===== src/rtl/rbuf_pkg.sv =====
// -----------------------------------------------------------------------------
// rbuf_pkg
//   Shared constants for the ring-buffer dual-port memory controller.
//   OFIFO_DEPTH : entries in the output register FIFO that hides read latency.
//   MEM_RD_LAT  : read latency of the external memory, which sets the length
//                 of the in-flight tag pipe.
//   cnt_w()     : width of an occupancy counter for a given address width.
//                 It holds 0..2**addr_w inclusive, so it needs one extra bit.
// -----------------------------------------------------------------------------
package rbuf_pkg;

    localparam int OFIFO_DEPTH = 4;
    localparam int OFIFO_PTR_W = $clog2(OFIFO_DEPTH);
    localparam int OFIFO_OCC_W = OFIFO_PTR_W + 1;
    localparam int MEM_RD_LAT  = 2;

    function automatic int cnt_w(input int addr_w);
        return addr_w + 1;
    endfunction

endpackage


===== src/rtl/rbuf_dp_ctrl_if.sv =====
// -----------------------------------------------------------------------------
// rbuf_dp_ctrl_if
//   Bundles the push side, the read stream and the memory port pins of the
//   ring-buffer controller.
//   modport slave  : the controller. It takes pushes and rd_ready and drives
//                    the status flags, the read stream and the memory ports.
//   modport master : the environment. It pushes words, consumes the stream
//                    and returns memory read data.
// -----------------------------------------------------------------------------
interface rbuf_dp_ctrl_if #(
    parameter int ADDR_W = 11,
    parameter int DATA_W = 8
);
    // push side
    logic              wr_en;
    logic [DATA_W-1:0] wr_data;
    logic              full;
    logic              almost_full;
    logic              overflow;
    logic [ADDR_W:0]   count;
    // read stream
    logic              rd_valid;
    logic              rd_ready;
    logic [DATA_W-1:0] rd_data;
    // memory ports (A = write, B = read)
    logic [ADDR_W-1:0] mem_addra;
    logic              mem_wea;
    logic [DATA_W-1:0] mem_dia;
    logic [ADDR_W-1:0] mem_addrb;
    logic [DATA_W-1:0] mem_resb;

    modport slave (
        input  wr_en, wr_data, rd_ready, mem_resb,
        output full, almost_full, overflow, count,
               rd_valid, rd_data,
               mem_addra, mem_wea, mem_dia, mem_addrb
    );

    modport master (
        output wr_en, wr_data, rd_ready, mem_resb,
        input  full, almost_full, overflow, count,
               rd_valid, rd_data,
               mem_addra, mem_wea, mem_dia, mem_addrb
    );

endinterface


===== src/rtl/rbuf_ofifo.sv =====
// -----------------------------------------------------------------------------
// rbuf_ofifo
//   Small register FIFO (OFIFO_DEPTH entries) that sits after the memory read
//   pipe. Its head is the controller's output word.
//   Ports:
//     clk, rst_n  : clock, asynchronous active-low reset
//     flush       : synchronous clear of pointers and occupancy
//     push        : capture push_data (never asserted while full: the fetch
//                   scheduler reserves a slot before each memory read)
//     push_data   : word to capture
//     pop         : consumer ready; only acts while valid
//     valid       : FIFO non-empty
//     head        : head word; when empty it shows the word popped last
//     occ         : current number of entries
// -----------------------------------------------------------------------------
module rbuf_ofifo
    import rbuf_pkg::*;
#(
    parameter int DATA_W = 8
) (
    input  logic                   clk,
    input  logic                   rst_n,
    input  logic                   flush,
    input  logic                   push,
    input  logic [DATA_W-1:0]      push_data,
    input  logic                   pop,
    output logic                   valid,
    output logic [DATA_W-1:0]      head,
    output logic [OFIFO_OCC_W-1:0] occ
);

    logic [OFIFO_PTR_W-1:0] wr_ptr_reg;
    logic [OFIFO_PTR_W-1:0] rd_ptr_reg;
    logic [OFIFO_PTR_W-1:0] last_ptr;
    logic [OFIFO_OCC_W-1:0] occ_reg;
    logic [DATA_W-1:0]      slot_data [OFIFO_DEPTH];
    logic                   do_push;
    logic                   do_pop;

    assign do_push = push & ~flush;
    assign do_pop  = pop & (occ_reg != '0) & ~flush;

    genvar gi;
    generate
        for (gi = 0; gi < OFIFO_DEPTH; gi++) begin : g_slot
            logic [DATA_W-1:0] q_reg;

            always_ff @(posedge clk or negedge rst_n) begin
                if (!rst_n) begin
                    q_reg <= '0;
                end else if (do_push && (wr_ptr_reg == OFIFO_PTR_W'(gi))) begin
                    q_reg <= push_data;
                end
            end

            assign slot_data[gi] = q_reg;
        end
    endgenerate

    always_ff @(posedge clk or negedge rst_n) begin
        if (!rst_n) begin
            wr_ptr_reg <= '0;
            rd_ptr_reg <= '0;
            occ_reg    <= '0;
        end else if (flush) begin
            wr_ptr_reg <= '0;
            rd_ptr_reg <= '0;
            occ_reg    <= '0;
        end else begin
            if (do_push) begin
                wr_ptr_reg <= wr_ptr_reg + OFIFO_PTR_W'(1);
            end
            if (do_pop) begin
                rd_ptr_reg <= rd_ptr_reg + OFIFO_PTR_W'(1);
            end
            if (do_push && !do_pop) begin
                occ_reg <= occ_reg + OFIFO_OCC_W'(1);
            end else if (!do_push && do_pop) begin
                occ_reg <= occ_reg - OFIFO_OCC_W'(1);
            end
        end
    end

    // While empty, the slot just behind the read pointer is the word that
    // was popped last, so rd_data holds still instead of showing stale slots.
    assign last_ptr = rd_ptr_reg - OFIFO_PTR_W'(1);
    assign head     = (occ_reg == '0) ? slot_data[last_ptr] : slot_data[rd_ptr_reg];
    assign valid    = (occ_reg != '0);
    assign occ      = occ_reg;

endmodule


===== src/rtl/rbuf_dp_ctrl.sv =====
// -----------------------------------------------------------------------------
// rbuf_dp_ctrl
//   Ring-buffer FIFO controller for an external dual-port memory with output
//   register (write port A, read port B, 2-cycle read latency, read-first on
//   address collisions). A prefetch pipe plus a 4-entry output FIFO hides the
//   read latency. The result is a valid/ready stream at 1 word/cycle.
//   Parameters: DEPTH (= 2**ADDR_W), ADDR_W, DATA_W, AFULL_TH.
//   Ports:
//     clk, rst_n   : clock, asynchronous active-low reset
//     flush        : synchronous clear of all contents; wins over all events
//     bus (slave)  : wr_en/wr_data push, full/almost_full/overflow/count flags,
//                    rd_valid/rd_ready/rd_data stream, mem_* memory ports
//   Build option RBUF_DP_CTRL_STAT_EN adds:
//     hwm          : high-water mark of count, cleared by reset/flush
//     ovf_sticky   : set by any dropped push, cleared by reset/flush
// -----------------------------------------------------------------------------
module rbuf_dp_ctrl
    import rbuf_pkg::*;
#(
    parameter int DEPTH    = 2048,
    parameter int ADDR_W   = 11,
    parameter int DATA_W   = 8,
    parameter int AFULL_TH = 2040
) (
    input  logic            clk,
    input  logic            rst_n,
    input  logic            flush,
`ifdef RBUF_DP_CTRL_STAT_EN
    output logic [ADDR_W:0] hwm,
    output logic            ovf_sticky,
`endif
    rbuf_dp_ctrl_if.slave   bus
);

    localparam int CW = cnt_w(ADDR_W);

    logic [ADDR_W-1:0]      wptr_reg;
    logic [ADDR_W-1:0]      rptr_reg;
    logic [CW-1:0]          count_reg;
    logic [CW-1:0]          count_next;
    logic [CW-1:0]          mem_avail_reg;
    logic                   full_reg;
    logic                   afull_reg;
    logic                   overflow_reg;
    logic [MEM_RD_LAT-1:0]  tag_reg;
    logic [MEM_RD_LAT-1:0]  tag_next;
    logic [OFIFO_OCC_W-1:0] inflight;
    logic [OFIFO_OCC_W-1:0] ofifo_occ;
    logic                   push_ok;
    logic                   drop;
    logic                   issue;
    logic                   pop;
    logic                   capture;
    logic                   ofifo_valid;
    logic [DATA_W-1:0]      ofifo_head;

    // Push side: full is the registered flag, so a pop in the same cycle does
    // not rescue a push that arrives while full.
    assign push_ok = bus.wr_en & ~full_reg & ~flush;
    assign drop    = bus.wr_en & full_reg & ~flush;

    assign bus.mem_wea   = bus.wr_en & ~full_reg;
    assign bus.mem_addra = wptr_reg;
    assign bus.mem_dia   = bus.mem_wea ? bus.wr_data : '0;

    // The fetch scheduler reserves an output FIFO slot for every read in
    // flight, so a returning word always finds room. mem_avail only counts a
    // write from the cycle after it lands, so a fetch never hits the address
    // being written in the same cycle.
    always_comb begin
        inflight = '0;
        for (int i = 0; i < MEM_RD_LAT; i++) begin
            inflight = inflight + OFIFO_OCC_W'(tag_reg[i]);
        end
    end

    assign issue = ~flush & (mem_avail_reg != '0) &
                   ((ofifo_occ + inflight) < OFIFO_OCC_W'(OFIFO_DEPTH));

    assign bus.mem_addrb = rptr_reg;

    // A tag leaving the last stage marks the cycle where mem_resb holds that
    // read. Flush clears the tags, so data still in the memory is dropped.
    assign tag_next = {tag_reg[MEM_RD_LAT-2:0], issue};
    assign capture  = tag_reg[MEM_RD_LAT-1];

    assign pop = ofifo_valid & bus.rd_ready;

    always_comb begin
        count_next = count_reg;
        if (flush) begin
            count_next = '0;
        end else if (push_ok && !pop) begin
            count_next = count_reg + CW'(1);
        end else if (!push_ok && pop) begin
            count_next = count_reg - CW'(1);
        end
    end

    always_ff @(posedge clk or negedge rst_n) begin
        if (!rst_n) begin
            wptr_reg      <= '0;
            rptr_reg      <= '0;
            mem_avail_reg <= '0;
            tag_reg       <= '0;
            count_reg     <= '0;
            full_reg      <= 1'b0;
            afull_reg     <= 1'b0;
            overflow_reg  <= 1'b0;
        end else if (flush) begin
            wptr_reg      <= '0;
            rptr_reg      <= '0;
            mem_avail_reg <= '0;
            tag_reg       <= '0;
            count_reg     <= '0;
            full_reg      <= 1'b0;
            afull_reg     <= 1'b0;
            overflow_reg  <= 1'b0;
        end else begin
            if (push_ok) begin
                wptr_reg <= wptr_reg + ADDR_W'(1);
            end
            if (issue) begin
                rptr_reg <= rptr_reg + ADDR_W'(1);
            end
            if (push_ok && !issue) begin
                mem_avail_reg <= mem_avail_reg + CW'(1);
            end else if (!push_ok && issue) begin
                mem_avail_reg <= mem_avail_reg - CW'(1);
            end
            tag_reg      <= tag_next;
            count_reg    <= count_next;
            full_reg     <= (count_next == CW'(DEPTH));
            afull_reg    <= (count_next >= CW'(AFULL_TH));
            overflow_reg <= drop;
        end
    end

    rbuf_ofifo #(
        .DATA_W (DATA_W)
    ) u_ofifo (
        .clk       (clk),
        .rst_n     (rst_n),
        .flush     (flush),
        .push      (capture),
        .push_data (bus.mem_resb),
        .pop       (bus.rd_ready),
        .valid     (ofifo_valid),
        .head      (ofifo_head),
        .occ       (ofifo_occ)
    );

    assign bus.rd_valid    = ofifo_valid;
    assign bus.rd_data     = ofifo_head;
    assign bus.count       = count_reg;
    assign bus.full        = full_reg;
    assign bus.almost_full = afull_reg;
    assign bus.overflow    = overflow_reg;

`ifdef RBUF_DP_CTRL_STAT_EN
    logic [CW-1:0] hwm_reg;
    logic          ovf_sticky_reg;

    // Tracks count_next so the mark moves in the same cycle as count.
    always_ff @(posedge clk or negedge rst_n) begin
        if (!rst_n) begin
            hwm_reg        <= '0;
            ovf_sticky_reg <= 1'b0;
        end else if (flush) begin
            hwm_reg        <= '0;
            ovf_sticky_reg <= 1'b0;
        end else begin
            if (count_next > hwm_reg) begin
                hwm_reg <= count_next;
            end
            if (drop) begin
                ovf_sticky_reg <= 1'b1;
            end
        end
    end

    assign hwm        = hwm_reg;
    assign ovf_sticky = ovf_sticky_reg;
`endif

endmodule

===== src/flat_wrapper.sv =====
// flat-port wrapper written by rule: the top's interface ports become plain ports
module rbuf_dp_ctrl_flat import rbuf_pkg::*;
#(
    parameter int DEPTH    = 2048,
    parameter int ADDR_W   = 11,
    parameter int DATA_W   = 8,
    parameter int AFULL_TH = 2040
)
  (clk, rst_n, flush, bus_wr_en, bus_wr_data, bus_rd_ready, bus_mem_resb, bus_full, bus_almost_full, bus_overflow, bus_count, bus_rd_valid, bus_rd_data, bus_mem_addra, bus_mem_wea, bus_mem_dia, bus_mem_addrb);
  rbuf_dp_ctrl_if #(.ADDR_W(ADDR_W), .DATA_W(DATA_W)) bus_i ();
  input  logic clk;
  input  logic rst_n;
  input  logic flush;
  input wire logic [$bits(bus_i.wr_en)-1:0] bus_wr_en;
  input wire logic [$bits(bus_i.wr_data)-1:0] bus_wr_data;
  input wire logic [$bits(bus_i.rd_ready)-1:0] bus_rd_ready;
  input wire logic [$bits(bus_i.mem_resb)-1:0] bus_mem_resb;
  output wire logic [$bits(bus_i.full)-1:0] bus_full;
  output wire logic [$bits(bus_i.almost_full)-1:0] bus_almost_full;
  output wire logic [$bits(bus_i.overflow)-1:0] bus_overflow;
  output wire logic [$bits(bus_i.count)-1:0] bus_count;
  output wire logic [$bits(bus_i.rd_valid)-1:0] bus_rd_valid;
  output wire logic [$bits(bus_i.rd_data)-1:0] bus_rd_data;
  output wire logic [$bits(bus_i.mem_addra)-1:0] bus_mem_addra;
  output wire logic [$bits(bus_i.mem_wea)-1:0] bus_mem_wea;
  output wire logic [$bits(bus_i.mem_dia)-1:0] bus_mem_dia;
  output wire logic [$bits(bus_i.mem_addrb)-1:0] bus_mem_addrb;
  assign bus_i.wr_en = bus_wr_en;
  assign bus_i.wr_data = bus_wr_data;
  assign bus_i.rd_ready = bus_rd_ready;
  assign bus_i.mem_resb = bus_mem_resb;
  assign bus_full = bus_i.full;
  assign bus_almost_full = bus_i.almost_full;
  assign bus_overflow = bus_i.overflow;
  assign bus_count = bus_i.count;
  assign bus_rd_valid = bus_i.rd_valid;
  assign bus_rd_data = bus_i.rd_data;
  assign bus_mem_addra = bus_i.mem_addra;
  assign bus_mem_wea = bus_i.mem_wea;
  assign bus_mem_dia = bus_i.mem_dia;
  assign bus_mem_addrb = bus_i.mem_addrb;
  rbuf_dp_ctrl #(.DEPTH(DEPTH), .ADDR_W(ADDR_W), .DATA_W(DATA_W), .AFULL_TH(AFULL_TH)) u_core (.clk(clk), .rst_n(rst_n), .flush(flush), .bus(bus_i));
endmodule

===== config.mk =====
export PLATFORM = ihp-sg13g2
export DESIGN_NAME = rbuf_dp_ctrl_flat
export DESIGN_NICKNAME = d
export VERILOG_FILES = /design/src/rtl/rbuf_pkg.sv /design/src/rtl/rbuf_dp_ctrl_if.sv /design/src/rtl/rbuf_ofifo.sv /design/src/rtl/rbuf_dp_ctrl.sv /design/src/flat_wrapper.sv
export SDC_FILE = /design/constraint.sdc
export NUM_CORES = 1
export LEC_CHECK = 0
export BUFFER_PORTS_ARGS = -buffer_cell sg13g2_buf_2
export CORE_MARGIN = 22
export CORE_UTILIZATION = 45
export CTS_CLUSTER_DIAMETER = 150
export DETAILED_ROUTE_END_ITERATION = 7
export PLACE_DENSITY = 0.75
export SLEW_MARGIN = 30
export SYNTH_ARGS = -nofsm -noshare
export SYNTH_HDL_FRONTEND = slang
export SYNTH_SLANG_ARGS = --single-unit

===== constraint.sdc =====
create_clock -name clk -period 1.55 [get_ports clk]
set_input_delay 0.31 -clock clk [delete_from_list [all_inputs] [get_ports clk]]
set_output_delay 0.31 -clock clk [all_outputs]
set_load 0.05 [all_outputs]

# [Word-level counts from Yosys, hierarchy flattened]
# Index checks and enable logic that the tools add are counted.
[word_totals] register_bits=90 latchBits=0 ram_bits=0 rom_bits=0 wordCells=104 n_memories=0
[classes] add_sub_neg=13 multipliers=0 n_div=0 order_cmp=4 n_eq_ne=4 shifts=0 mux=30 bitwise=13 n_reduce_logical=25
[ops] cell="12-bit 2-to-1 mux" n=7
[ops] cell="8-bit 2-to-1 mux" n=6
[ops] cell="11-bit 2-to-1 mux" n=4
[ops] cell="8-bit binary-select mux with 2-bit select" n=2
[ops] cell="12-bit by 1-bit adder with 12-bit output, second input constant" n=2
[ops] cell="12-bit by 1-bit subtractor with 12-bit output, second input constant" n=2
[ops] cell="11-bit by 1-bit adder with 11-bit output, second input constant" n=2
[ops] cell="12-bit == test, second input constant" n=1
[ops] cell="12-bit by 11-bit greater-or-equal comparator with 1-bit output, second input constant" n=1
[ops] cell="12-bit nonzero test" n=1
[ops] cell="1-bit logical AND" n=10
[ops] cell="2-bit 2-to-1 mux" n=5
[ops] cell="1-bit AND" n=9
[ops] cell="3-bit 2-to-1 mux" n=3
[ops] cell="3-bit nonzero test" n=3
[ops] cell="2-bit nonzero test" n=4
[ops] cell="3-bit greater-or-equal comparator, second input constant" n=2
[ops] cell="2-bit NOT with 3-bit output" n=2
[ops] cell="1-bit zero test" n=5
[ops] cell="2-bit by 1-bit adder with 2-bit output, second input constant" n=2
[ops] cell="2-bit == test, second input constant" n=2
[ops] cell="3-bit by 1-bit adder with 3-bit output, second input constant" n=1
[ops] cell="3-bit adder" n=1
[ops] cell="3-bit zero test" n=1
[ops] cell="8 further kinds" n=11

# [Logic depth before layout (Yosys ltp)]
# Gate-level depths: netlist of run 1.
[logic_depth] depth_word=10 depth_mapped=9 depth_no_buf=8

# [Hierarchy]
# A second synthesis of run 1 with hierarchy kept.
[hier_totals] cells_unflattened=516 hier_area_um2=9200.6
[by_module_without_submodules] mod="rbuf_dp_ctrl" instances=1 cells_each=336 area_each_um2=5472.0 seq_area_each_um2=2498.4
[by_module_without_submodules] mod="rbuf_ofifo" instances=1 cells_each=180 area_each_um2=3728.6 seq_area_each_um2=1910.6

# [Worst setup path before layout of run 1]
# No wires, ideal clock.
[synth_timing] kind="flip-flop to output port" from="register u_core.full_reg, in the netlist u_core.bus.full" to="output port bus_mem_dia[0]" arrival_time_ns=1.321 required_ns=1.240 setup_slack_ns=-0.081 stages_incl_launch_ff=6 n_path_buf=2 cell_sequence="dfrbpq_1 > nand2b_1 > inv_1 > buf_1 > buf_1 > and2_1"
[synth_via] elab_chain_len=3
[synth_lines] item="from (decl)" line_no="rbuf_dp_ctrl.sv:42" source="logic full_reg;"
[synth_lines] item="from (signal assigned)" line_no="rbuf_dp_ctrl.sv:133" source="full_reg <= (count_next == CW'(DEPTH));"
[synth_lines] item="1-bit NOT" line_no="rbuf_dp_ctrl.sv:62" source="assign bus.mem_wea = bus.wr_en & ~full_reg;"
[synth_lines] item="1-bit AND" line_no="rbuf_dp_ctrl.sv:62"
[synth_lines] item="named net bus_mem_wea" line_no="flat_wrapper.sv:25" source="output wire logic [$bits(bus_i.mem_wea)-1:0] bus_mem_wea;"
[synth_lines] item="8-bit 2-to-1 mux" line_no="rbuf_dp_ctrl.sv:64" source="assign bus.mem_dia = bus.mem_wea ? bus.wr_data : '0;"
[synth_lines] item="to (decl)" line_no="flat_wrapper.sv:26" source="output wire logic [$bits(bus_i.mem_dia)-1:0] bus_mem_dia;"
# The timed path passes the listed nets, and every way through them passes these cells.

# [Final worst setup path of run 1]
[layout_timing] from="register u_core.u_ofifo.occ_reg[1], in the netlist u_core.u_ofifo.occ[1]" to="register u_core.afull_reg, in the netlist u_core.bus.almost_full"
[layout_via] elab_chain_len=8
[layout_lines] item="from (decl)" line_no="rbuf_ofifo.sv:35" source="logic [OFIFO_OCC_W-1:0] occ_reg;"
[layout_lines] item="from (signal assigned)" line_no="rbuf_ofifo.sv:77" source="occ_reg <= occ_reg + OFIFO_OCC_W'(1);"
[layout_lines] item="from (signal assigned)" line_no="rbuf_ofifo.sv:79" source="occ_reg <= occ_reg - OFIFO_OCC_W'(1);"
[layout_lines] item="3-bit nonzero test *" line_no="rbuf_ofifo.sv:88" source="assign valid = (occ_reg != '0);"
[layout_lines] item="1-bit AND *" line_no="rbuf_dp_ctrl.sv:87" source="assign pop = ofifo_valid & bus.rd_ready;"
[layout_lines] item="1-bit logical AND / 1-bit zero test (equally long branches)" line_no="rbuf_dp_ctrl.sv:95, rbuf_dp_ctrl.sv:93"
[layout_lines] item="12-bit 2-to-1 mux / 1-bit logical AND (equally long branches)" line_no="rbuf_dp_ctrl.sv:95, rbuf_dp_ctrl.sv:93"
[layout_lines] item="12-bit 2-to-1 mux *" line_no="rbuf_dp_ctrl.sv:93" source="end else if (push_ok && !pop) begin"
[layout_lines] item="12-bit 2-to-1 mux *" line_no="rbuf_dp_ctrl.sv:91" source="if (flush) begin"
[layout_lines] item="12-bit by 11-bit greater-or-equal comparator with 1-bit output *" line_no="rbuf_dp_ctrl.sv:134" source="afull_reg <= (count_next >= CW'(AFULL_TH));"
[layout_lines] item="1-bit 2-to-1 mux *" line_no="rbuf_dp_ctrl.sv:110" source="end else if (flush) begin"
[layout_lines] item="to (signal assigned)" line_no="rbuf_dp_ctrl.sv:134"
[layout_lines] item="to (decl)" line_no="rbuf_dp_ctrl.sv:43" source="logic afull_reg;"
# Every way passes the cells marked *; elsewhere a longest branch is shown, timed or not.
# A chain may end at the register's enable or synchronous reset.

==> results.md, run 1 <==
- Largest net degree at the start of global routing: 17
- Initial antenna violation count: 0
- Worst Hold Class: input pin to flop
- Endpoint class of the critical path: flop
- Area growth from synthesis to layout: 23.1%
- DP Worst Slack: -69.6 ps
- Total power: 10.2 mW
- WS Path Type: flop to flop
- H-tree depth: 4
- Antenna cells: 0
- Worst rel slew slack: 90.8%
- Vias in the first global route: 4369
- CP required: 1710 ps
- Yosys reg bits: 90
- Crit Path Max Fanout: 7
- CP Data Arrival Time: 1680 ps
- Max reg flops: 32
- Hold_buf cts: 0
- Outcome: complete, but fails checks
- Worst-path clk slew: 30 ps
- Placeable Area: 0.0200 mm2
- Final WS setup: 27.7 ps
- Netlist cell types: 34
- Largest voltage drop on the vdd net: 12900 uV
- R2R depth: 8
- Die ar.: 0.0351 mm2
- Final Hold Viols: 0
- Fin nets: 676
- GPL Wtd Cong: 0.590
- Clk buf depth: 2
- Fin crit share: 98.2%
- Count leader, synth: dfrbpq_1
- Max-fanout violation count: 1
- Total grt overflow: 0
- LEAKAGE: 617 nW
- Share of cells above drive strength 1: 19.5%
- Setup slack, reg-to-reg: 30 ps
- Clk sinks: 90
- P per Cell Area: 893 mW/mm2
- Fin crit period: 1520 ps
- CTS tree: done
- Clock skew: 5.77 ps
- # rows: 37
- Post-synth top flop: dfrbpq_1
- Failing checks: max-fanout violations
- Synth top area share: 47.6%
- Hold Path Stages: 2
- Number of detailed-route iterations in the first pass: 4
- Metal2 Wirelength: 9.39 mm
- Clock tree root buffer cell: buf_8
- Final wirelength: 17.8 mm
- Initial core utilization: 46.3%
- Vias/cell: 6.04
- Sequential element share of the synthesized area: 47.6%
- Chip Width: 187 um
- DRC: 0
- Worst hold slack: 227 ps
- Final setup fails: 0
- Commonest cells post-synth: dfrbpq_1 (90), nor2_1 (60), mux2_1 (53), xnor2_1 (29), buf_1 (26)
- Ranking of synthesized cells by area: dfrbpq_1 (48%), mux2_1 (10%), mux4_1 (6.6%)
- Total track usage: 6.82%
- Cells after synthesis: 494
- Max frequency: 657 MHz
- Die Ht: 187 um
- Initial drt markers: 164
- Synth area leader: dfrbpq_1
- Slowest stage delay, CP: 210 ps
- Post-route ant nets: 0
- Metal3 WL post-DR: 8.16 mm
- Clock buffer count from CTS: 17
- WL/cell: 26.6 um
- Most frequent cell on the critical path: mux2_1
- CP startpoint kind: flop
- Well Taps: 0
- Metal4 Routed Length: 257 um
- Slew @ Worst Pin: 231 ps
- Crit-path cells: nor3_2 -> buf_2 -> nand2b_2 -> mux2_1 -> mux2_1 -> nand3_1 -> or4_1 -> o21ai_1
- Total standard cell area after synthesis: 0.00926 mm2
- Ports: 76
- Syn_nets: 515
- Clk Latency, worst-skew pair: 290 ps
- Slowest-stage cell, CP: dfrbpq_2
- Slew Limit Fails: 0
- Via count: 4038
- Mean post-synth cell area: 18.7 um2
- First-pass GRT wire length: 28.4 mm
- Max Cap Violations: 0
- Synth Warn #: 1
- Final TNS setup: 0 ps
- Input/output buffers: 75
- RSZ-0062 raised after global routing: true
- Post-DP HPWL: 13.6 mm
kinds of logic after synthesis:
logic type | Yosys count | share of synthesized area [%]
muxes | 69 | 17.0
xor gates and xnor gates | 44 | 6.90
and+or+nand+nor | 195 | 19.5
DFF | 90 | 47.6
AOI/OAI and AO/OA | 46 | 4.94
buffers and inverters | 50 | 4.10
routing by layer:
metal / global-route usage [%] / share of wire [%]
Metal3: 11.1 / 46
Metal5: 0 / 0
Metal4: 0 / 1.4
Metal2: 16.7 / 53
critical path, delay by kind of cell, from the launching register on:
kind | cells | cell delay [ps]
buffers and inverters | 1 | 130
muxes | 2 | 350
AOI/OAI and AO/OA | 1 | 90
and+or+nand+nor | 4 | 620
DFF | 1 | 210
worst paths after layout:
check / endpoint / startpoint
max: u_core.bus.almost_full$_DFF_PN0_ / u_core.u_ofifo.occ[1]$_DFFE_PN0P_
min: u_core.u_ofifo.g_slot[3].q_reg[2]$_DFFE_PN0P_ / bus_mem_resb[2]
max reg2reg: u_core.bus.almost_full$_DFF_PN0_ / u_core.u_ofifo.occ[1]$_DFFE_PN0P_
min reg2reg: u_core.tag_reg[1]$_DFF_PN0_ / u_core.tag_reg[0]$_DFF_PN0_
max in group asynchronous: u_core.bus.mem_addra[4]$_DFFE_PN0P_ / rst_n
min in group asynchronous: u_core.bus.mem_addrb[3]$_DFFE_PN0P_ / rst_n
stage by stage:
step / cells / util [%] / instance area (um2)
after CTS: 656 / 56.3 / 11300
after global routing: 668 / 57.0 / 11400
after detailed placement: 622 / 51.5 / 10300
final: 668 / 57.0 / 11400
after global placement: 622 / 51.5 / 10300
after floorplan: 494 / - / 9260
placed cells by master, fill, tap and decap left out:
master / instances
nand3b_1: 4
or2_1: 4
a21oi_2: 4
a21oi_1: 17
inv_1: 22
nor4_1: 5
dfrbpq_2: 7
buf_16: 16
or3_1: 10
nand4_1: 9
nor4_2: 3
o21ai_1: 16
inv_2: 1
nor2b_1: 9
mux4_1: 16
nor3_1: 8
mux2_1: 53
xor2_1: 15
nand2_1: 21
a21o_1: 3
and2_1: 20
buf_2: 80
nor2_1: 60
dfrbpq_1: 83
nor3_2: 5
nand3_1: 20
and2_2: 1
buf_4: 9
xnor2_1: 29
and3_1: 3
nand2b_2: 1
nand2b_1: 3
a22oi_1: 4
or4_1: 3
buf_8: 3
and4_1: 6
buf_1: 93
a221oi_1: 2
report_power, final:
group	internal [mW]	switching (mW)
registers	4.00	0.348
clock network	1.62	0.742
logic	1.64	1.82
layout make-up:
cell class / instances / area [um2]
sequential: 90 / 4420
timing repair buffer: 175 / 1510
fill: 1027 / 8610
clock buffer: 26 / 815
inverter: 17 / 94.3
clock inverter: 6 / 32.7
multi-input combinational: 354 / 4520
timing repair:
action | CTS | global route
cloned | 0 | 0
resized for setup | 20 | 11
setup endpoints to repair | 19 | 28
pin swaps | 2 | 11
setup buffers | 3 | 12
No activity file was read; power rests on OpenSTA's default activity.
==> run 2, diff against run 1 <==
- ABC_AREA: default -> 1
- MAX_ROUTING_LAYER: default -> Metal4
==> run 2 against run 1 <==
Against the previous run: the flow finishes with violations (max-fanout violations, negative setup slack); final area rose by 13%; clock skew grew 2.2 ps; power up 7.9%; cell count up 47%; synthesized cell count grew 36%; wire length grew 25%; fmax fell by 20%; largest power group is now combinational cells.
==> results.md, run 2 <==
- Outcome: complete, but fails checks (unchanged)
- Failing checks: max-fanout violations, negative setup slack (was max-fanout violations)
- Cells after synthesis: 670 (was 494)
- Post-synth top flop: dfrbpq_1 (unchanged)
- Hold_buf cts: 0 (unchanged)
- Input/output buffers: 75 (unchanged)
- Die ar.: 0.0352 mm2 (was 0.0351 mm2)
- Clock buffer count from CTS: 17 (unchanged)
- WS Path Type: flop to flop (unchanged)
- Initial drt markers: 390 (was 164)
- GPL Wtd Cong: 0.629 (was 0.590)
- DP Worst Slack: -414 ps (was -69.6 ps)
- Post-synthesis xor/xnor area fraction: 1.88% (was 6.90%)
- Total grt overflow: 0 (unchanged)
- Ranking of synthesized cells by area: dfrbpq_1 (48%), o21ai_1 (9.5%), nand2_1 (8.1%) (was dfrbpq_1 (48%), mux2_1 (10%), mux4_1 (6.6%))
- Slew @ Worst Pin: 226 ps (was 231 ps)
- Metal4 Routed Length: 1.58 mm (was 257 um)
- Syn_nets: 691 (was 515)
- Worst rel slew slack: 91.0% (was 90.8%)
- Vias/cell: 5.85 (was 6.04)
- Yosys reg bits: 90 (unchanged)
- Final WS setup: -364 ps (was 27.7 ps)
- Final wirelength: 22.2 mm (was 17.8 mm)
- Mean post-synth cell area: 13.8 um2 (was 18.7 um2)
- Most common cell after layout, fill and taps aside: buf_1 (unchanged)
- Crit Path Max Fanout: 4 (was 7)
- LEAKAGE: 544 nW (was 617 nW)
- Fin cells: 979 (was 668)
- Vias in the first global route: 5409 (was 4369)
- Area growth from synthesis to layout: 39.1% (was 23.1%)
- Antenna cells: 0 (unchanged)
- Post-synthesis mux area share: 0% (was 17.0%)
- Synth top area share: 47.5% (was 47.6%)
- CP startpoint kind: flop (unchanged)
- Fin crit share: 123% (was 98.2%)
- Die Ht: 188 um (was 187 um)
- RSZ-0062 raised after global routing: true (unchanged)
- Max Cap Violations: 0 (unchanged)
- Max frequency: 523 MHz (was 657 MHz)
- Total track usage: 11.2% (was 6.82%)
- H-tree depth: 4 (unchanged)
- Cell count after placement: 887 (was 622)
- Slew Limit Fails: 0 (unchanged)
- Clk buf depth: 2 (unchanged)
- Metal3 WL post-DR: 8.23 mm (was 8.16 mm)
- Final setup fails: 20 (was 0)
- CP required: 1720 ps (was 1710 ps)
- Number of detailed-route iterations in the first pass: 5 (was 4)
- Most frequent cells in the layout: buf_1 (207), o21ai_1 (97), nand2_1 (82), buf_2 (82), inv_1 (81) (was buf_1 (93), dfrbpq_1 (83), buf_2 (80), nor2_1 (60), mux2_1 (53))
- Hold Path Stages: 2 (unchanged)
- Worst Hold Class: input pin to flop (unchanged)
- Total standard cell area after synthesis: 0.00927 mm2 (was 0.00926 mm2)
- Post-DP HPWL: 16.0 mm (was 13.6 mm)
- Sequential element share of the synthesized area: 47.5% (was 47.6%)
- Via count: 5729 (was 4038)
- CTS tree: done (unchanged)
- Area share of and/or/nand/nor cells after synthesis: 26.5% (was 19.5%)
- Chip Width: 188 um (was 187 um)
- Post-route ant nets: 0 (unchanged)
- WL/cell: 22.7 um (was 26.6 um)
- Max reg flops: 32 (unchanged)
- Count leader, synth: nand2_1 (was dfrbpq_1)
- Ports: 76 (unchanged)
- Fin crit period: 1910 ps (was 1520 ps)
- Synth area leader: dfrbpq_1 (unchanged)
- Initial antenna violation count: 0 (unchanged)
- Largest net degree at the start of global routing: 17 (unchanged)
- Placeable Area: 0.0200 mm2 (unchanged)
- Clock skew: 7.93 ps (was 5.77 ps)
- Fin nets: 987 (was 676)
- Clk Latency, worst-skew pair: 300 ps (was 290 ps)
- P per Cell Area: 851 mW/mm2 (was 893 mW/mm2)
- R2R depth: 21 (was 8)
- Largest voltage drop on the vdd net: 33000 uV (was 12900 uV)
- Compound-Gate Fraction of Synth Area: 15.2% (was 4.94%)
- Synth Warn #: 1 (unchanged)
- Worst hold slack: 214 ps (was 227 ps)
- Initial core utilization: 46.4% (was 46.3%)
- Max-fanout violation count: 1 (unchanged)
- First-pass GRT wire length: 33.7 mm (was 28.4 mm)
- Well Taps: 0 (unchanged)
- Main combinational cell family by area after synthesis: simple AND/OR/NAND/NOR gates (unchanged)
- Endpoint class of the critical path: flop (unchanged)
- Final Hold Viols: 0 (unchanged)
- Metal2 Wirelength: 12.4 mm (was 9.39 mm)
- Clk sinks: 90 (unchanged)
- Commonest cells post-synth: nand2_1 (104), o21ai_1 (97), dfrbpq_1 (90), inv_1 (85), nand3_1 (49) (was dfrbpq_1 (90), nor2_1 (60), mux2_1 (53), xnor2_1 (29), buf_1 (26))
- Netlist cell types: 29 (was 34)
- Clock tree root buffer cell: buf_8 (unchanged)
- # rows: 37 (unchanged)
- Final TNS setup: -3420 ps (was 0 ps)
- Worst-path clk slew: 30 ps (about the same)
- CP Data Arrival Time: 2080 ps (was 1680 ps)
- DRC: 0 (unchanged)
- Share of cells above drive strength 1: 25.0% (was 19.5%)
run 2: changes by cell type in the layout (fill, tap and decap cells not counted), sizes merged, moves of 7 or more:
cell   delta
inv      +87
mux2     -53
and2     -18
a21oi    +17
xnor2    -19
buf     +127
or3      -10
nor3      +7
xor2     -13
o21ai    +81
mux4     -16
nand2    +98
nor2b     +8
nand3    +29
run 2: area by class of cell:
class	count	area, um2
Sequential cell	90	4430
Clock buffer	26	815
Multi-Input combinational cell	451	4280
Inverter	104	655
Timing Repair Buffer	302	2680
Fill cell	997	7110
Clock inverter	6	32.7
run 2: critical path: stages (launching register included):
cell      delay (ps)
dfrbpq_1         180
nor2_2           100
nand2_2           80
nor2_2            60
a21oi_2           70
nand2_2           50
buf_2            110
nand3_1          140
buf_1            110
buf_1             60
buf_1             70
buf_1             60
buf_1             80
buf_1             70
buf_1             70
buf_1             70
buf_1             70
buf_1             60
nor2b_1           80
nand2_1           50
nand3_1           90
o21ai_1           50
run 2: logic make-up after synthesis:
group / count (synthesis)
AOI/OAI and AO/OA: 150
and+or+nand+nor: 289
buffers and inverters: 129
xor gates and xnor gates: 12
DFF: 90
run 2: routing by layer:
layer   GRT usage, %  vias to the layer above  part of all wire [%]
Metal1             -                     2871                     -
Metal2          21.9                     2580                    56
Metal3          10.9                      278                    37
Metal4         0.781                        0                   7.1
Metal5             -                        -                     0
run 2: where the power goes:
part	switching [mW]	internal, mW
logic	2.52	1.90
registers	0.259	3.91
clock network	0.758	1.62
run 2: repair_timing:
| item | CTS | global route |
|---|---|---|
| endpoints found under the setup margin | 28 | 36 |
| pin swaps | 21 | 25 |
| setup buffers | 37 | 28 |
| resized for setup | 39 | 56 |
run 2: path summary, 6_finish.rpt:
kind                                                                from                                       endpoint  slack (ps)
max                                  u_core.mem_avail_reg[3]$_DFFE_PN0P_            u_core.mem_avail_reg[1]$_DFFE_PN0P_        -360
min                                                            bus_wr_en                  u_core.bus.overflow$_DFF_PN0_         210
max reg2reg                          u_core.mem_avail_reg[3]$_DFFE_PN0P_            u_core.mem_avail_reg[1]$_DFFE_PN0P_        -360
min reg2reg                u_core.u_ofifo.g_slot[1].q_reg[1]$_DFFE_PN0P_  u_core.u_ofifo.g_slot[1].q_reg[1]$_DFFE_PN0P_         290
max in group asynchronous                                          rst_n  u_core.u_ofifo.g_slot[2].q_reg[6]$_DFFE_PN0P_         790
min in group asynchronous                                          rst_n            u_core.mem_avail_reg[6]$_DFFE_PN0P_         270
run 2: through the flow:
step	util, %	power [mW]	instance area (um2)
floorplan	-	6.37	9410
global placement	55.6	7.44	11100
detailed placement	55.6	7.60	11100
CTS	61.9	10.4	12400
global route	64.5	11.5	12900
finish	64.5	11.0	12900
==> run 3, diff against run 2 <==
- CORE_MARGIN: 22 -> 20
- PLACE_DENSITY: 0.75 -> 0.79
==> run 3 against run 2 <==
Against the previous run: the flow still finishes with violations (max-fanout violations, negative setup slack); setup slack better by 88 ps; hold slack better by 0.89 ps; utilization is 0.54 points lower; die area is 4.2% lower; sequential share of layout area is 0.26 points higher.
==> results.md, run 3 (synthesis gave the netlist of run 2 again) <==
- Outcome: complete, but fails checks (unchanged)
- Failing checks: max-fanout violations, negative setup slack (unchanged)
- Die ar.: 0.0337 mm2 (was 0.0352 mm2)
- Fin crit share: 118% (was 123%)
- Worst rel slew slack: 89.9% (was 91.0%)
- Metal3 WL post-DR: 7.90 mm (was 8.23 mm)
- Slowest-stage cell, CP: dfrbpq_2 (was dfrbpq_1)
- Placeable Area: 0.0200 mm2 (unchanged)
- Largest net degree at the start of global routing: 17 (unchanged)
- Initial core utilization: 46.4% (unchanged)
- Antenna cells: 0 (unchanged)
- Vias/cell: 5.69 (was 5.85)
- Total grt overflow: 0 (unchanged)
- Max-fanout violation count: 1 (unchanged)
- H-tree depth: 4 (unchanged)
- Input/output buffers: 75 (unchanged)
- Fin crit period: 1830 ps (was 1910 ps)
- Ports: 76 (unchanged)
- Initial drt markers: 406 (was 390)
- First-pass GRT wire length: 32.0 mm (was 33.7 mm)
- Most common cell after layout, fill and taps aside: buf_1 (unchanged)
- Slew @ Worst Pin: 253 ps (was 226 ps)
- # rows: 37 (unchanged)
- Top cell family by delay on the critical path: simple AND/OR/NAND/NOR gates (was buffers and inverters)
- Most frequent cell on the critical path: nand2_2 (was buf_1)
- Well Taps: 0 (unchanged)
- Area growth from synthesis to layout: 37.9% (was 39.1%)
- Max reg flops: 32 (unchanged)
- Clock buffer count from CTS: 17 (unchanged)
- Worst Path Buf+Inv: 2 (was 11)
- Chip Width: 184 um (was 188 um)
- Final wirelength: 20.7 mm (was 22.2 mm)
- CTS tree: done (unchanged)
- Final Hold Viols: 0 (unchanged)
- Clk buf depth: 2 (unchanged)
- Vias in the first global route: 5302 (was 5409)
- Final WS setup: -276 ps (was -364 ps)
- DRC: 0 (unchanged)
- Worst Hold Class: input pin to flop (unchanged)
- Post-route ant nets: 0 (unchanged)
- Post-DP HPWL: 14.8 mm (was 16.0 mm)
- Max frequency: 548 MHz (was 523 MHz)
- Util after Layout: 63.9% (was 64.5%)
- Share of cells above drive strength 1: 26.1% (was 25.0%)
- Slew Limit Fails: 0 (unchanged)
- Total power: 10.7 mW (was 11.0 mW)
- Initial antenna violation count: 0 (unchanged)
- Slowest stage delay, CP: 200 ps (was 180 ps)
- Most frequent cells in the layout: buf_1 (179), o21ai_1 (97), buf_2 (85), inv_1 (84), nand2_1 (82) (was buf_1 (207), o21ai_1 (97), nand2_1 (82), buf_2 (82), inv_1 (81))
- LEAKAGE: 547 nW (was 544 nW)
- Max Cap Violations: 0 (unchanged)
- Number of detailed-route iterations in the first pass: 5 (unchanged)
- Metal4 Routed Length: 1.47 mm (was 1.58 mm)
- Worst-path clk slew: 30 ps (about the same)
- Largest voltage drop on the vdd net: 13000 uV (was 33000 uV)
- Metal2 Wirelength: 11.3 mm (was 12.4 mm)
- WL/cell: 21.5 um (was 22.7 um)
- CP Data Arrival Time: 1990 ps (was 2080 ps)
- RSZ-0062 raised after global routing: true (unchanged)
- Clk Latency, worst-skew pair: 300 ps (about the same)
- Crit Path Max Fanout: 3 (was 4)
- # fillers: 1006 (was 997)
- Clock skew: 13.1 ps (was 7.93 ps)
- Fin nets: 968 (was 987)
- Endpoint class of the critical path: flop (unchanged)
- CP startpoint kind: flop (unchanged)
- Die Ht: 184 um (was 188 um)
- Clk sinks: 90 (unchanged)
- Via count: 5458 (was 5729)
- GPL Wtd Cong: 0.624 (was 0.629)
- WS Path Type: flop to flop (unchanged)
- P per Cell Area: 838 mW/mm2 (was 851 mW/mm2)
- CP required: 1710 ps (was 1720 ps)
- Final setup fails: 19 (was 20)
- Crit-path cells: nor2_2 -> nor2_2 -> nand3_1 -> nand2_1 -> nand2_2 -> buf_2 -> nand3_1 -> a21oi_2 -> nor2_2 -> nand2_2 -> nand2_2 -> nand3_1 -> nand2_2 -> inv_2 -> o21ai_1 -> nand2_2 -> o21ai_1 -> o21ai_1 -> o21ai_1 (was nor2_2 -> nand2_2 -> nor2_2 -> a21oi_2 -> nand2_2 -> buf_2 -> nand3_1 -> buf_1 -> buf_1 -> buf_1 -> buf_1 -> buf_1 -> buf_1 -> buf_1 -> buf_1 -> buf_1 -> buf_1 -> nor2b_1 -> nand2_1 -> nand3_1 -> o21ai_1)
- Clock tree root buffer cell: buf_8 (unchanged)
- Total track usage: 11.2% (about the same)
run 3: worst register-to-register path, delay by kind of cell (launching register included):
family / cells / stage delay [ps]
AND/OR/NAND/NOR: 12 / 850
buffers and inverters: 2 / 140
flip-flops: 1 / 200
AO/OA/AOI/OAI: 5 / 530
run 3: through the flow:
stage / setup WS, ps / hold slack [ps] / area [um2] / instances / setup TNS (ps)
global route: -473 / 179 / 12800 / 959 / -6390
detailed placement: -418 / 281 / 11200 / 891 / -5500
finish: -276 / 215 / 12800 / 959 / -2630
CTS: -176 / 198 / 12300 / 948 / -1460
floorplan: -411 / 267 / 9410 / 670 / -3240
global placement: -338 / 277 / 11200 / 891 / -4430
run 3: power by group:
part | internal (mW) | switching (mW) | total, mW
clock | 1.61 | 0.752 | 2.37
combinational | 1.78 | 2.41 | 4.19
sequential | 3.91 | 0.250 | 4.16
total | 7.30 | 3.41 | 10.7
run 3: layout make-up:
cell class                 count  area [um2]  share of cell area, %
sequential                    90        4430                   34.6
multi-input combinational    451        4290                   33.5
inverter                     104         642                   5.02
clock buffer                  25         807                   6.31
clock inverter                 6        32.7                  0.255
timing repair buffer         283        2590                   20.2
run 3: timing repair:
| action | CTS | global route |
|---|---|---|
| setup buffers | 28 | 16 |
| endpoints found under the setup margin | 29 | 34 |
| hold buffers | 0 | 0 |
| gates resized for setup | 40 | 58 |
| pin swaps | 22 | 36 |
run 3: routing by layer:
layer   vias up  part of all wire (%)  GRT usage (%)
Metal5        -                     0              -
Metal4        0                   7.1          0.442
Metal3      228                    38           11.5
Metal2     2416                    55           21.4
Metal1     2814                     -              -
run 3: worst paths after layout:
kind / start / endpoint / slack, ps / depth (start not counted)
max in group asynchronous: rst_n / u_core.u_ofifo.g_slot[1].q_reg[0]$_DFFE_PN0P_ / 830 / 3
min in group asynchronous: rst_n / u_core.bus.mem_addrb[0]$_DFFE_PN0P_ / 260 / 1
min: bus_wr_en / u_core.bus.overflow$_DFF_PN0_ / 220 / 2
min reg2reg: u_core.u_ofifo.g_slot[1].q_reg[6]$_DFFE_PN0P_ / u_core.u_ofifo.g_slot[1].q_reg[6]$_DFFE_PN0P_ / 290 / 2
max: u_core.tag_reg[0]$_DFF_PN0_ / u_core.mem_avail_reg[9]$_DFFE_PN0P_ / -280 / 19
max reg2reg: u_core.tag_reg[0]$_DFF_PN0_ / u_core.mem_avail_reg[9]$_DFFE_PN0P_ / -280 / 19
